<file path="src/rtl/if_id_queue_if.sv">
// if_id_queue_if: handshake and redirect bundle between IF, the IF/ID queue and ID.
//   in_valid/in_ready/in_instr/in_pc    : IF -> queue beat
//   out_valid/out_ready/out_instr/out_pc: queue -> ID beat
//   flush                               : execute-stage discard request
//   redirect/redirect_pc                : queue -> IF early branch redirect
// Modports: master = environment (IF/ID/EX side), slave = the queue.
interface if_id_queue_if;
   logic        in_valid;
   logic        in_ready;
   logic [31:0] in_instr;
   logic [31:0] in_pc;
   logic        out_valid;
   logic        out_ready;
   logic [31:0] out_instr;
   logic [31:0] out_pc;
   logic        flush;
   logic        redirect;
   logic [31:0] redirect_pc;

   modport master (
      output in_valid, in_instr, in_pc, out_ready, flush,
      input  in_ready, out_valid, out_instr, out_pc, redirect, redirect_pc
   );

   modport slave (
      input  in_valid, in_instr, in_pc, out_ready, flush,
      output in_ready, out_valid, out_instr, out_pc, redirect, redirect_pc
   );
endinterface

</file>
<file path="src/rtl/if_id_queue.sv">
// if_id_queue: two-entry IF->ID instruction queue with early resolution of
// unconditional relative branches and execute-stage flush.
// Ports:
//   clk    : clock, rising edge
//   rst    : asynchronous active-high reset
//   q_io   : if_id_queue_if.slave (IF beat in, ID beat out, flush in, redirect out)
// Parameter:
//   BR_OP  : instr[31:26] opcode of an unconditional relative branch
module if_id_queue #(
   parameter logic [5:0] BR_OP = 6'b110000
) (
   input logic           clk,
   input logic           rst,
   if_id_queue_if.slave  q_io
);

   logic [31:0] instr_q [2];
   logic [31:0] pc_q    [2];
   logic        head_q, head_d;
   logic [1:0]  count_q, count_d;
   logic        redirect_q, redirect_d;
   logic [31:0] redirect_pc_q, redirect_pc_d;

   logic        accept;
   logic        is_branch;
   logic        live;
   logic        push;
   logic        pop;
   logic        br_take;
   logic        tail;
   logic [31:0] br_target;

   assign accept    = q_io.in_valid && q_io.in_ready;
   assign is_branch = (q_io.in_instr[31:26] == BR_OP);
   // Beats accepted under flush or in the redirect shadow are wrong-path.
   assign live      = accept && !q_io.flush && !redirect_q;
   assign push      = live && !is_branch;
   assign br_take   = live && is_branch;
   assign pop       = (count_q != 2'd0) && q_io.out_ready && !q_io.flush;
   // First free slot; with count 1 and a pop this is the slot the head moves to.
   assign tail      = head_q ^ count_q[0];
   assign br_target = q_io.in_pc + {{14{q_io.in_instr[15]}}, q_io.in_instr[15:0], 2'b00};

   always_comb begin
      count_d       = count_q;
      head_d        = head_q;
      redirect_d    = 1'b0;
      redirect_pc_d = redirect_pc_q;
      if (q_io.flush) begin
         count_d = 2'd0;
         head_d  = 1'b0;
      end else begin
         unique case ({push, pop})
            2'b10:   count_d = count_q + 2'd1;
            2'b01:   count_d = count_q - 2'd1;
            default: count_d = count_q;
         endcase
         if (pop) begin
            head_d = ~head_q;
         end
         if (br_take) begin
            redirect_d    = 1'b1;
            redirect_pc_d = br_target;
         end
      end
   end

   always_ff @(posedge clk or posedge rst) begin
      if (rst) begin
         count_q       <= 2'd0;
         head_q        <= 1'b0;
         redirect_q    <= 1'b0;
         redirect_pc_q <= 32'd0;
      end else begin
         count_q       <= count_d;
         head_q        <= head_d;
         redirect_q    <= redirect_d;
         redirect_pc_q <= redirect_pc_d;
      end
   end

   always_ff @(posedge clk or posedge rst) begin
      if (rst) begin
         instr_q[0] <= 32'd0;
         instr_q[1] <= 32'd0;
         pc_q[0]    <= 32'd0;
         pc_q[1]    <= 32'd0;
      end else if (push) begin
         instr_q[tail] <= q_io.in_instr;
         pc_q[tail]    <= q_io.in_pc;
      end
   end

   always_comb begin
      q_io.in_ready    = (count_q != 2'd2);
      q_io.out_valid   = (count_q != 2'd0);
      // Stale storage is masked so an empty queue always reads zero.
      q_io.out_instr   = q_io.out_valid ? instr_q[head_q] : 32'd0;
      q_io.out_pc      = q_io.out_valid ? pc_q[head_q] : 32'd0;
      q_io.redirect    = redirect_q;
      q_io.redirect_pc = redirect_pc_q;
   end

endmodule

</file>
<file path="src/flat_wrapper.sv">
// flat-port wrapper written by rule: the top's interface ports become plain ports
module if_id_queue_flat 
#(
   parameter logic [5:0] BR_OP = 6'b110000
)
  (clk, rst, q_io_in_valid, q_io_in_instr, q_io_in_pc, q_io_out_ready, q_io_flush, q_io_in_ready, q_io_out_valid, q_io_out_instr, q_io_out_pc, q_io_redirect, q_io_redirect_pc);
  if_id_queue_if q_io_i ();
  input logic clk;
  input logic rst;
  input wire logic [$bits(q_io_i.in_valid)-1:0] q_io_in_valid;
  input wire logic [$bits(q_io_i.in_instr)-1:0] q_io_in_instr;
  input wire logic [$bits(q_io_i.in_pc)-1:0] q_io_in_pc;
  input wire logic [$bits(q_io_i.out_ready)-1:0] q_io_out_ready;
  input wire logic [$bits(q_io_i.flush)-1:0] q_io_flush;
  output wire logic [$bits(q_io_i.in_ready)-1:0] q_io_in_ready;
  output wire logic [$bits(q_io_i.out_valid)-1:0] q_io_out_valid;
  output wire logic [$bits(q_io_i.out_instr)-1:0] q_io_out_instr;
  output wire logic [$bits(q_io_i.out_pc)-1:0] q_io_out_pc;
  output wire logic [$bits(q_io_i.redirect)-1:0] q_io_redirect;
  output wire logic [$bits(q_io_i.redirect_pc)-1:0] q_io_redirect_pc;
  assign q_io_i.in_valid = q_io_in_valid;
  assign q_io_i.in_instr = q_io_in_instr;
  assign q_io_i.in_pc = q_io_in_pc;
  assign q_io_i.out_ready = q_io_out_ready;
  assign q_io_i.flush = q_io_flush;
  assign q_io_in_ready = q_io_i.in_ready;
  assign q_io_out_valid = q_io_i.out_valid;
  assign q_io_out_instr = q_io_i.out_instr;
  assign q_io_out_pc = q_io_i.out_pc;
  assign q_io_redirect = q_io_i.redirect;
  assign q_io_redirect_pc = q_io_i.redirect_pc;
  if_id_queue #(.BR_OP(BR_OP)) u_core (.clk(clk), .rst(rst), .q_io(q_io_i));
endmodule
</file>
<file path="config.mk">
export PLATFORM = asap7
export DESIGN_NAME = if_id_queue_flat
export DESIGN_NICKNAME = d
export VERILOG_FILES = /design/src/rtl/if_id_queue_if.sv /design/src/rtl/if_id_queue.sv /design/src/flat_wrapper.sv
export SDC_FILE = /design/constraint.sdc
export NUM_CORES = 1
export LEC_CHECK = 0
export ABC_AREA = 1
export BUFFER_PORTS_ARGS = -buffer_cell BUFx2_ASAP7_75t_R
export CORE_AREA = 1 1 17.7 17.9
export CORNER = BC
export CTS_CLUSTER_DIAMETER = 50
export DETAILED_ROUTE_END_ITERATION = 10
export DIE_AREA = 0 0 18.7 18.9
export GPL_ROUTABILITY_DRIVEN = 1
export HOLD_SLACK_MARGIN = 15.0
export PLACE_DENSITY = 0.83
export SYNTH_ARGS = -nofsm -noshare
export SYNTH_HDL_FRONTEND = slang
export SYNTH_SLANG_ARGS = --single-unit
</file>
<file path="constraint.sdc">
# times in ps, capacitances in fF
create_clock -name clk -period 340 [get_ports clk]
set_input_delay 17 -clock clk [delete_from_list [all_inputs] [get_ports clk]]
set_output_delay 17 -clock clk [all_outputs]
set_load 2 [all_outputs]
</file>
After elaboration in Yosys (flattened, before gate mapping)
Cells that the tools add are included.
Storage, ports and cells
  bits in registers: 164
  input port bits: 69
  output and inout port bits: 99
  word-level logic and storage cells: 56
Operators by class
  add/sub/neg operators: 3
  $lt $le $gt $ge: 3
  equal/unequal tests: 4
  multiplexer cells: 18
  bitwise logic cells: 5
  reductions and logical operators: 15
Operators by type and width (count)
  32-bit two-way mux: 9
  64-bit bitwise mux: 2
  32-bit adder: 1
  32-bit demux with 1-bit select: 1
  1-bit logical AND: 8
  6-bit equality test, second input constant: 1
  2-bit greater-or-equal comparator, second input constant: 2
  1-bit two-way mux: 4
  1-bit NOT with 2-bit output: 2
  2-bit one-hot mux with 2 select lines: 1
  2-bit nonzero test: 2
  1-bit zero test: 3
  3-bit nonzero test: 1
  2-bit by 1-bit adder with 2-bit output, second input constant: 1
  2-bit by 1-bit equality test with 1-bit output, second input constant: 1
  2-bit equality test, second input constant: 1
  2-bit by 1-bit < comparator with 1-bit output, second input constant: 1
  2-bit two-way mux: 1
  2-bit inequality test, second input constant: 1
  1-bit NOT: 2
  2-bit AND reduction: 1
  2-bit by 1-bit subtractor with 2-bit output, second input constant: 1
  1-bit XOR: 1

Depth between registers and ports, before layout
Gate-level depths: netlist (run 1).
  word-level depth: 8
  mapped depth: 12
  gate-level depth less buffers: 11

Worst setup path before layout (run 1)
No wires, ideal clock.
  path type: reg-to-reg
  start: register u_core.count_q[0]
  end: register u_core.pc_q[17] in the netlist's numbering
  library setup time: 14.7 ps
  data arrival time: 197.4 ps
  slack: 127.9 ps
  cell stages (with the launch flop): 10
  path buffers: 2
  clock period less this slack: 212.1 ps
  path through: DFFASRHQNx1 > INVx2 > NOR2x1 > INVx2 > AND4x1 > NAND2x1 > NOR2x1 > BUFx3 > BUFx3 > AO21x1
Between the ends
  elaborated cells on any way between the ends: 13
  classes of those cells: 2 x order compare; 1 x eq/ne; 3 x mux; 2 x bitwise; 5 x reduce/logical
RTL lines
  start, declared: RTL line if_id_queue.sv:20  | logic [1:0] count_q, count_d;
  start signal, assigned: RTL line if_id_queue.sv:75  | count_q <= count_d;
  2-bit inequality test: RTL line if_id_queue.sv:95  | q_io.in_ready = (count_q != 2'd2);
  net q_io_in_ready: RTL line flat_wrapper.sv:15  | output wire logic [$bits(q_io_i.in_ready)-1:0] q_io_in_ready;
  1-bit logical AND: RTL line if_id_queue.sv:33  | assign accept = q_io.in_valid && q_io.in_ready;
  1-bit logical AND (2 in series): RTL line if_id_queue.sv:36  | assign live = accept && !q_io.flush && !redirect_q;
  1-bit logical AND: RTL line if_id_queue.sv:37  | assign push = live && !is_branch;
  end signal, assigned by index: RTL line if_id_queue.sv:90  | pc_q[tail] <= q_io.in_pc;
  end, declared: RTL line if_id_queue.sv:18  | logic [31:0] pc_q [2];
The timed path passes the listed nets, and every way through them passes these cells.
A chain may end at the register's enable or synchronous reset.

Worst setup path in the final report (run 1)
  start: register u_core.head_q
  end: output q_io_out_pc[1]
Between the ends
  cells in the longest elaborated chain, start to end: 5
Ends and longest elaborated chain
  start, declared: RTL line if_id_queue.sv:19  | logic head_q, head_d;
  start signal, assigned: RTL line if_id_queue.sv:71  | head_q <= 1'b0;
  start signal, assigned: RTL line if_id_queue.sv:76  | head_q <= head_d;
  1-bit NOT with 2-bit output (not written as such): RTL line if_id_queue.sv:99  | q_io.out_pc = q_io.out_valid ? pc_q[head_q] : 32'd0;
  32-bit two-way mux (not written as such) (3 in series): RTL line if_id_queue.sv:99
  32-bit two-way mux: RTL line if_id_queue.sv:99
  end, declared: RTL line flat_wrapper.sv:18  | output wire logic [$bits(q_io_i.out_pc)-1:0] q_io_out_pc;
No other way between the ends. The select of a mux whose other input is x is not followed.

==> impl_metrics.csv, run 1 <==
group,metric,value,unit
outcome,status,"completed",
synth,synthTopCellsByCount,"221 x AO21x1, 221 x NOR2x1, 164 x DFFASRHQNx1, 121 x AOI21x1, 104 x INVx1",
layout,drive_gt1_frac,0.369,
placement,gp_congestion,0.608,
drt,top_layer,"M7",
worst_hold_path,hold_class,"in2reg",
pwr,vdd_drop_max,14.5,mV
drt,dr.first_iter.drc_count,281,
clocking,cts-htree-levels,4,
global_routing,grt_pass1_wl,6890,um
floorplan,core_area,278,um2
synth,syn_inst,1209,
timing,finalSetupViolCount,0,
floorplan,die_x,18.7,um
synth,syn_area_per_cell,0.134,um2
layout,insertedDiodeCount,0,
pwr,internal-power,0.00223,W
global_routing,grt_overflow,0,
drt,route.detailed.wl_per_inst,2.30,um
synth,yosysSeqAreaShare,0.383,
layout,fillCellCount,1208,
synth,ys_types,30,
pwr,seq_power_share,0.375,
synth,synth_top_area_share,0.383,
timing,whs,15.2,ps
pwr,p_per_area,17200,nW/um2
drt,drc_errors,0,
pwr,switching_share,0.386,
timing,rsz0062_at_grt,"false",
critical_path,end_kind,"output port",
timing,tightest_slew,161,ps
clocking,clockBufferDepth,2,
timing,fin_worst_skew,6.28,ps
synth,ys_warn_count,1,
critical_path,worstPathCellList,"INVx2 -> BUFx6f -> AO21x1 -> AOI21x1 -> BUFx2",
placement,port_buffers,167,
synth,synth_top_cell_by_area,"DFFASRHQNx1",
clocking,cts_setup_buffers,0,
drt,via_per_inst,7.03,
critical_path,r2r_start,"u_core.count_q[0]",
clocking,cts_resized,0,
critical_path,crit_family,"buffers and inverters",
critical_path,r2r_cells,9,
timing,fmax,3360,MHz
critical_path,rrSetupSlack,55,ps
critical_path,cpMaxStageDelayCell,"DFFASRHQNx1",
timing,fin_ws,42.4,ps
synth,synthTopCellsByArea,"DFFASRHQNx1 38%, AO21x1 12%, NOR2x1 12%",
synth,netlist_area,162,um2
timing,post-route-period-util,0.875,
placement,place_ws,101,ps
layout,nNetsFinal,1907,
timing,finalSetupTns,0,ps
floorplan,die_h,18.9,um
layout,multi_input_area,87.4,um2
clocking,clk_pin_slew,13,ps
pwr,power,0.00363,W
critical_path,cp-startpoint,"u_core.head_q",
pwr,p_leak,106,nW
critical_path,cp_num_buf_inv,3,
synth,synth_flop_cell,"DFFASRHQNx1",
clocking,clock_tree.root_cell,"BUFx4",
critical_path,slowest_delay,55,ps
critical_path,required,323,ps
layout,ff_latch_area,62.2,um2
drt,dr_wl_m3,2450,um
timing,finalWorstPathRequiredPeriod,298,ps
synth,async_flop_share,1.00,
critical_path,path_depth,5,
critical_path,worst_setup_path_start_kind,"flip-flop",
drt,route.m4.wl,609,um
critical_path,r2r_end,"u_core.pc_q[47]",
global_routing,grt_usage,0.155,
floorplan,start_util,0.582,
floorplan,ios,168,
drt,wirelength,4540,um
synth,ys_ff_latch,164,
global_routing,grt_max_degree,51,
global_routing,grt_pass1_vias,12900,
clocking,cts_sinks,164,
floorplan,fp-row-count,62,
placement,hpwl,2640,um
drt,wl_m2,1280,um
critical_path,crit_end,"q_io_out_pc[1]",
pwr,netSwitchingPower,0.00140,W
timing,slew_headroom,0.497,
clocking,clkLatencyLatePin,66,ps
timing,timing.final.hold_violations,0,
critical_path,critPathKind,"reg2out",
critical_path,path_max_fanout,35,
timing,drv_slew,0,
pwr,p_clk_frac,0.183,
critical_path,arrival,281,ps
layout,syn2layout_area_growth,30.4,%
drt,firstDrtPassIters,4,
clocking,cts_buffers,17,
drt,ant_nets,0,
pwr,combPwrFrac,0.442,
floorplan,dieArea,353,um2
job,maxCapViolations,0,
drt,via_count,13900,
clocking,cts_tree,"built",
timing repair:
| item | CTS | global route |
|---|---|---|
| hold buffers | 327 | 17 |
| hold endpoints to repair | 199 | 12 |
| endpoints found under the setup margin | 0 | 0 |
power groups by stage:
stage	Combinational, W	Sequential [W]	Clock, W
global placement	0.00131	0.00135	0
floorplan	0.00112	0.00134	0
finish	0.00160	0.00136	0.000664
CTS	0.00154	0.00134	0.000655
global route	0.00165	0.00137	0.000681
detailed placement	0.00133	0.00136	0
worst register-to-register path: cells and delay by family, from the launching register on:
family	cells	stage delay, ps
AOI/OAI and AO/OA	1	18
buffers and inverters	4	107
DFF	1	54
and+or+nand+nor	4	101
metrics by stage:
step / area, um2 / utilization / cells
2_1_floorplan: 169 / - / 1372
3_3_place_gp: 180 / 0.647 / 1598
3_5_place_dp: 180 / 0.647 / 1598
4_1_cts: 210 / 0.755 / 1957
5_1_grt: 211 / 0.760 / 1974
6_report: 211 / 0.760 / 1974
flip-flops by register name, summed over array words and instances (netlist names):
register and cells:
u_core.count_q 2, u_core.q_io.redirect_pc 32, u_core.instr_q 64, u_core.q_io.redirect 1, u_core.pc_q 64, u_core.head_q 1
cells in the final DEF, fill, tap and decap left out, drive strengths merged:
cell	count
AND2	6
AND3	3
AND4	1
AO21	223
AOI21	121
AOI211	1
BUF	547
CKINVDC	7
DFFASRHQN	164
FA	1
INV	122
NAND2	101
NAND3	5
NOR2	227
NOR3	7
OA21	4
OAI21	68
OR2	2
OR5	1
TIEHI	164
XNOR2	28
XOR2	47
kinds of logic after synthesis:
family,Yosys count,share of synthesized area
AO/OA/AOI/OAI,417,0.260
XOR/XNOR,75,0.0742
adder cells (fa/ha/maj),1,0.00126
buffers and inverters,198,0.0787
flip-flops,164,0.383
other,1,0.000270
AND/OR/NAND/NOR,353,0.202
worst min path at each step:
stage,endpoint,start,slack [ps],cells past startpoint
6_report,u_core.pc_q[1],q_io_in_pc[1],15,6
5_1_grt,u_core.pc_q[5],q_io_in_pc[5],15,5
4_1_cts,u_core.instr_q[12],q_io_in_instr[12],-23,2
3_5_place_dp,u_core.instr_q[24],q_io_in_instr[24],33,2
3_3_place_gp,u_core.instr_q[56],q_io_in_instr[24],33,2
2_1_floorplan,u_core.instr_q[0],q_io_in_instr[0],20,1
area by class of cell:
type | instances | area share
timing repair buffer | 529 | 0.187
clock inverter | 14 | 0.0139
tie | 164 | 0.0339
tap | 124 | 0.0171
multi-input combinational | 846 | 0.413
inverter | 115 | 0.0248
sequential | 164 | 0.294
clock buffer | 18 | 0.0163
layer usage:
metal	vias to the layer above	global-route usage
M6	2	0
M7	-	0.00253
M3	1343	0.347
M2	7382	0.313
M4	178	0.0457
M1	4967	-
M5	2	0.0450
Note: power is estimated with default switching activity, not from simulation.
==> run 2: changes to the inputs <==
--- a/config.mk
+++ b/config.mk
@@ -7,11 +7,11 @@
 export LEC_CHECK = 0
 export ABC_AREA = 1
 export BUFFER_PORTS_ARGS = -buffer_cell BUFx2_ASAP7_75t_R
-export CORE_AREA = 1 1 17.7 17.9
+export CORE_AREA = 2.5 2.5 19.2 19.4
 export CORNER = BC
 export CTS_CLUSTER_DIAMETER = 50
 export DETAILED_ROUTE_END_ITERATION = 10
-export DIE_AREA = 0 0 18.7 18.9
+export DIE_AREA = 0 0 21.7 21.9
 export GPL_ROUTABILITY_DRIVEN = 1
 export HOLD_SLACK_MARGIN = 15.0
 export PLACE_DENSITY = 0.83
==> constraint.sdc (replaced) <==
# times in ps, capacitances in fF
create_clock -name clk -period 290 [get_ports clk]
set_input_delay 14.5 -clock clk [delete_from_list [all_inputs] [get_ports clk]]
set_output_delay 14.5 -clock clk [all_outputs]
set_load 2 [all_outputs]
==> run 2 against run 1 <==
Setup slack worse by 35 ps. Critical path depth is 2 lower. Via count is 0.86% lower. Clock power is 23% higher. Total power is 18% higher. Die area is 34% higher. Global-route usage is 4.0 points lower. Critical path type unchanged. Highest routed layer is now M5.
==> impl_metrics.csv, run 2 (same netlist as run 1, synthesis figures left out) <==
group,metric,value,unit
clocking,clk_pin_slew,18,ps
timing,slew_headroom,0.434,
critical_path,r2r_end,"u_core.instr_q[16]",
drt,ant_nets,0,
clocking,cts_sinks,164,
layout,ff_latch_area,62.2,um2
critical_path,worst_setup_path_start_kind,"flip-flop",
clocking,cts_tree,"built",
timing,drv_slew,0,
timing,tightest_slew,181,ps
critical_path,cpMaxStageDelayCell,"BUFx4",
worst_hold_path,hold_class,"in2reg",
pwr,p_leak,107,nW
pwr,p_per_area,20100,nW/um2
critical_path,slowest_delay,55,ps
clocking,clkLatencyLatePin,65,ps
placement,gp_congestion,0.600,
floorplan,die_x,21.7,um
global_routing,grt_pass1_vias,12400,
global_routing,grt_pass1_wl,6980,um
layout,final_cell_mix,"519 x BUFx2, 221 x AO21x1, 220 x NOR2x1",
placement,port_buffers,167,
floorplan,core_area,274,um2
worst_hold_path,holdPathStages,7,
timing,rsz0062_at_grt,"false",
critical_path,crit_family,"buffers and inverters",
global_routing,grt_overflow,0,
job,maxCapViolations,0,
floorplan,dieArea,475,um2
layout,syn2layout_area_growth,31.8,%
timing,finalWorstPathRequiredPeriod,282,ps
drt,via_per_inst,6.92,
layout,finish.instance_area,214,um2
outcome,status,"completed",
layout,insertedDiodeCount,0,
global_routing,grt_max_degree,49,
worst_hold_path,min_to,"u_core.count_q[1]",
floorplan,die_h,21.9,um
critical_path,end_kind,"output port",
placement,hpwl,2990,um
critical_path,arrival,268,ps
layout,multi_input_area,87.4,um2
layout,nNetsFinal,1922,
critical_path,worstPathCellList,"BUFx4 -> AOI21x1 -> BUFx2",
critical_path,r2r_start,"u_core.count_q[0]",
floorplan,ios,168,
timing,whs,17.1,ps
timing,finalSetupTns,0,ps
critical_path,required,276,ps
layout,drive_gt1_frac,0.374,
layout,fillCellCount,1132,
timing,fin_worst_skew,5.62,ps
drt,route.detailed.wl_per_inst,2.38,um
critical_path,r2r_cells,10,
floorplan,start_util,0.592,
drt,drc_errors,0,
timing,finalSetupViolCount,0,
clocking,cts_buffers,17,
critical_path,critPathKind,"reg2out",
drt,via_count,13800,
global_routing,grt_usage,0.115,
timing,timing.final.hold_violations,0,
placement,placed_area,180,um2
clocking,clockBufferDepth,2,
pwr,vdd_drop_max,14.2,mV
drt,wirelength,4730,um
critical_path,path_max_fanout,48,
layout,final_common_cell,"BUFx2",
drt,dr.first_iter.drc_count,281,
critical_path,cp_num_buf_inv,2,
clocking,clock_tree.root_cell,"BUFx4",
critical_path,rrSetupSlack,27,ps
clocking,cts-htree-levels,4,
layout,final_util,0.780,
timing,fmax,3540,MHz
floorplan,fp-row-count,61,
timing,post-route-period-util,0.973,
worst_hold_path,hp-start,"q_io_flush",
drt,firstDrtPassIters,4,
run 2: cell count changes in the layout (fill, tap and decap cells not counted):
cell          before  now
BUFx3              6   14
BUFx2            512  519
CKINVDCx6p67       2    5
BUFx6f            12   10
CKINVDCx5p33       3    1
CKINVDCx8          2    4
AND2x2             6    5
AND2x4             0    1
BUFx4              1    2
CKINVDCx11         0    1
INVx3              3    2
INVx4              1    0
INVx5              4    3
run 2: timing repair:
action / 4_1_cts / 5_1_grt
resized for setup: 1 / 1
hold endpoints to repair: 210 / 28
setup buffers: 0 / 0
endpoints found under the setup margin: 23 / 1
hold buffers: 329 / 23
pin swaps: 0 / 0
cloned: 0 / 0
run 2: worst max-delay path by stage:
stage                     depth (start not counted)  slack [ps]                          to              start
after floorplan                                   9          78             u_core.pc_q[17]  u_core.count_q[0]
after global placement                            9          56  u_core.q_io.redirect_pc[3]  u_core.count_q[0]
after detailed placement                          9          53  u_core.q_io.redirect_pc[3]  u_core.count_q[0]
after CTS                                         5          15           q_io_out_instr[1]  u_core.count_q[1]
after global routing                              5           3           q_io_out_instr[1]  u_core.count_q[1]
final                                             3           8              q_io_out_pc[6]      u_core.head_q
run 2: cell type report:
class | instances | share of cell area
Multi-Input combinational cell | 846 | 0.409
Clock inverter | 15 | 0.0192
Timing Repair Buffer | 544 | 0.190
Tie cell | 164 | 0.0336
Inverter | 115 | 0.0245
Tap cell | 122 | 0.0167
Sequential cell | 164 | 0.291
Clock buffer | 17 | 0.0158
run 2: tightest hold or removal path, stage by stage:
cell    delay (ps)
BUFx2           10
BUFx2           12
BUFx2           11
BUFx2           14
INVx1            9
OA21x2          13
AND3x1          11
run 2: layer usage:
layer | vias to the layer above | global-route usage | wire length [um]
M7 | - | 0 | 0
M6 | 0 | 0 | 0
M5 | 0 | 0.0345 | 200
M4 | 171 | 0.0372 | 674
M3 | 1227 | 0.243 | 2400
M2 | 7360 | 0.243 | 1450
M1 | 4997 | - | -
run 2: power by group:
| part | internal (W) | leakage [nW] | switching [W] | total, W |
|---|---|---|---|---|
| sequential | 0.00129 | 18.9 | 0.000297 | 0.00159 |
| clock | 0.000382 | 4.91 | 0.000438 | 0.000820 |
| combinational | 0.000959 | 83.5 | 0.000922 | 0.00188 |
run 2: metrics by stage:
| stage | setup slack (ps) | instances | total power (W) |
|---|---|---|---|
| 6_report | 7.78 | 1987 | 0.00429 |
| 5_1_grt | 3.44 | 1987 | 0.00440 |
| 4_1_cts | 15.1 | 1964 | 0.00421 |
| 3_5_place_dp | 52.8 | 1603 | 0.00317 |
| 3_3_place_gp | 56.1 | 1603 | 0.00315 |
| 2_1_floorplan | 77.9 | 1372 | 0.00288 |
==> run 3: changes to the inputs <==
==> config.mk (replaced) <==
export PLATFORM = asap7
export DESIGN_NAME = if_id_queue_flat
export DESIGN_NICKNAME = d
export VERILOG_FILES = /design/src/rtl/if_id_queue_if.sv /design/src/rtl/if_id_queue.sv /design/src/flat_wrapper.sv
export SDC_FILE = /design/constraint.sdc
export NUM_CORES = 1
export LEC_CHECK = 0
export BUFFER_PORTS_ARGS = -buffer_cell BUFx3_ASAP7_75t_R
export CORE_AREA = 2.5 2.5 18.4 18.6
export CORNER = BC
export CTS_CLUSTER_DIAMETER = 50
export DETAILED_ROUTE_END_ITERATION = 10
export DIE_AREA = 0 0 20.9 21.1
export GPL_ROUTABILITY_DRIVEN = 1
export HOLD_SLACK_MARGIN = 15.0
export PLACE_DENSITY = 0.84
export SYNTH_ARGS = -nofsm -noshare
export SYNTH_HDL_FRONTEND = slang
export SYNTH_SLANG_ARGS = --single-unit
==> run 3 against run 2 <==
Setup slack worse by 2.2 ps. Routed wire length is 8.8% lower. Critical path depth is 7 higher. Synthesized cell count is 12% lower. Synthesized area is 9.4% lower. Sequential power is 6% lower. Clock power is 3.0% lower. Critical endpoint is now u_core.instr_q[50]. Fmax is 0.79% lower. First-iteration DRC count is 12% higher. Global-route usage is 0.46 points lower. Worst hold slack better by 0.55 ps. Clock skew is 0.086 ps higher.
==> impl_metrics.csv, run 3 <==
group,metric,value,unit
critical_path,end_kind,"flip-flop",
clocking,cts_tree,"built",
floorplan,fp-row-count,58,
timing,finalWorstPathRequiredPeriod,284,ps
floorplan,ios,168,
timing,finalSetupTns,0,ps
critical_path,arrival,333,ps
synth,ys_warn_count,1,
synth,synth_compound_area_frac,0.269,
job,maxCapViolations,0,
synth,synthTopCellsByCount,"164 x DFFASRHQNx1, 163 x OA21x2, 157 x NAND2x1, 125 x INVx1, 91 x AO21x1",
drt,dr.first_iter.drc_count,315,
timing,fin_worst_skew,5.70,ps
layout,nNetsFinal,1779,
drt,wirelength,4310,um
layout,final_util,0.813,
drt,via_per_inst,7.13,
critical_path,crit_family,"simple AND/OR/NAND/NOR gates",
timing,timing.final.hold_violations,0,
critical_path,cp_num_buf_inv,5,
drt,ant_nets,0,
layout,syn2layout_area_growth,37.1,%
layout,fillCellCount,950,
clocking,clk_pin_slew,16,ps
clocking,cts-htree-levels,4,
synth,yosysSeqAreaShare,0.423,
layout,final_common_cell,"BUFx2",
drt,via_count,13100,
layout,final_cell_mix,"353 x BUFx2, 177 x BUFx3, 164 x DFFASRHQNx1, 164 x TIEHIx1, 163 x OA21x2",
outcome,status,"completed",
floorplan,die_x,20.9,um
pwr,vdd_drop_max,10.9,mV
critical_path,path_max_fanout,33,
clocking,clkLatencyLatePin,64,ps
floorplan,die_h,21.1,um
critical_path,cpMaxStageDelayCell,"DFFASRHQNx1",
synth,synth_simple_gate_area_frac,0.162,
synth,syn_inst,1065,
clocking,cts_resized,0,
synth,yosysMostFrequentCell,"DFFASRHQNx1",
placement,gp_congestion,0.557,
clocking,cts_setup_buffers,0,
critical_path,worst_setup_path_start_kind,"flip-flop",
global_routing,grt_max_degree,130,
clocking,clock_tree.root_cell,"BUFx4",
synth,ys_types,42,
timing,rsz0062_at_grt,"false",
global_routing,grt_pass1_vias,11600,
pwr,p_leak,113,nW
synth,async_flop_share,1.00,
timing,finalSetupViolCount,0,
timing,drv_slew,0,
timing,slew_headroom,0.474,
synth,synthXorXnorAreaFrac,0.0602,
critical_path,path_common_cell,"INVx1",
pwr,p_per_area,21300,nW/um2
clocking,cts_hold_buffers,298,
critical_path,critPathKind,"reg2reg",
layout,insertedDiodeCount,0,
placement,port_buffers,167,
clocking,clockBufferDepth,2,
synth,synthAdderAreaFrac,0.00407,
critical_path,slowest_delay,44,ps
placement,hpwl,2470,um
floorplan,core_area,248,um2
layout,drive_gt1_frac,0.536,
synth,netlist_area,147,um2
global_routing,grt_pass1_wl,6350,um
synth,synth_top_cell_by_area,"DFFASRHQNx1",
global_routing,grt_overflow,0,
drt,route.detailed.wl_per_inst,2.34,um
clocking,cts_sinks,164,
synth,syn_area_per_cell,0.138,um2
drt,firstDrtPassIters,4,
drt,drc_errors,0,
floorplan,dieArea,441,um2
clocking,cts_buffers,17,
floorplan,start_util,0.593,
synth,ys_ff_latch,164,
synth,synth_flop_cell,"DFFASRHQNx1",
global_routing,grt_usage,0.110,
timing,tightest_slew,168,ps
critical_path,worstPathCellList,"INVx1 -> AND2x2 -> INVx2 -> AND5x2 -> INVx1 -> OR2x4 -> BUFx6f -> NAND2x1 -> OA21x2 -> BUFx2",
worst_hold_path,hold_class,"in2reg",
timing,whs,17.7,ps
synth,synthTopCellsByArea,"DFFASRHQNx1 42%, OA21x2 11%, NAND2x1 9.3%",
timing,fmax,3520,MHz
synth,synth_comb_area_leader,"compound AO/OA/AOI/OAI gates",
synth,synth_top_area_share,0.423,
critical_path,required,338,ps
timing,post-route-period-util,0.981,
==> run 3: cell count changes in the layout (fill, tap and decap cells not counted), moves of 60 or more <==
cell,before,now
NOR2x1,220,8
NAND2x1,90,156
BUFx2,519,353
AO21x1,221,91
OAI21x1,68,8
OA21x2,4,163
OA211x2,0,76
BUFx3,14,177
AOI21x1,121,7
==> run 3: kinds of logic (layout without fill, tap and decap cells) <==
kind of cell,Yosys count,in the layout
other,1,164
buffers and inverters,206,700
AND/OR/NAND/NOR,262,262
AO/OA/AOI/OAI,373,373
XOR/XNOR,55,55
adder cells (fa/ha/maj),4,4
flip-flops,164,164
==> run 3: stage by stage <==
| step | total power, W | worst slack (ps) | std cells | instance area [um2] |
|---|---|---|---|---|
| 6_report | 0.00429 | 5.54 | 1838 | 201 |
| 5_1_grt | 0.00440 | 0.951 | 1838 | 201 |
| 4_1_cts | 0.00420 | 26.0 | 1783 | 197 |
| 3_5_place_dp | 0.00321 | 48.4 | 1453 | 168 |
| 3_3_place_gp | 0.00319 | 49.5 | 1453 | 168 |
| 2_1_floorplan | 0.00288 | 49.7 | 1228 | 154 |
==> run 3: where the power goes <==
part / switching [W] / leakage, nW / internal [W] / total [W]
sequential: 0.000190 / 20.0 / 0.00131 / 0.00150
clock: 0.000418 / 4.76 / 0.000378 / 0.000795
combinational: 0.000869 / 88.4 / 0.00113 / 0.00200
total: 0.00148 / 113 / 0.00281 / 0.00429
==> run 3: path summary, 6_finish.rpt <==
check	startpoint	to	slack, ps	cells after the start
max	u_core.count_q[1]	u_core.instr_q[50]	6	10
min	q_io_in_pc[2]	u_core.pc_q[34]	18	6
max reg2reg	u_core.count_q[1]	u_core.instr_q[50]	6	10
min reg2reg	u_core.q_io.redirect_pc[30]	u_core.q_io.redirect_pc[30]	47	1
max in group asynchronous	rst	u_core.q_io.redirect_pc[27]	205	7
min in group asynchronous	rst	u_core.instr_q[37]	22	7
==> run 3: worst register-to-register path: stages, from the launching register on <==
cell	delay, ps
DFFASRHQNx1	44
INVx1	7
AND2x2	17
INVx2	8
AND5x2	35
INVx1	16
OR2x4	39
BUFx6f	45
NAND2x1	26
OA21x2	17
BUFx2	14
==> run 3: routing by layer <==
layer  part of all wire  global-route usage  wire length [um]  vias up
M1                    -                   -                 -     4703
M2                 0.29               0.231              1250     6965
M3                 0.52               0.235              2250     1288
M4                 0.15              0.0409               649      150
M5                0.037              0.0284               158        0
M6                    0                   0                 0        0
M7                    0                   0                 0        -
==> run 3: area by class of cell <==
cell class,instances,area (um2),area share
Tap cell,116,3.38,0.0168
Timing Repair Buffer,541,42.8,0.213
Clock buffer,17,3.37,0.0167
Tie cell,164,7.17,0.0356
Sequential cell,164,62.2,0.309
Multi-Input combinational cell,694,73.0,0.363
Inverter,127,5.61,0.0279
Clock inverter,15,3.88,0.0193
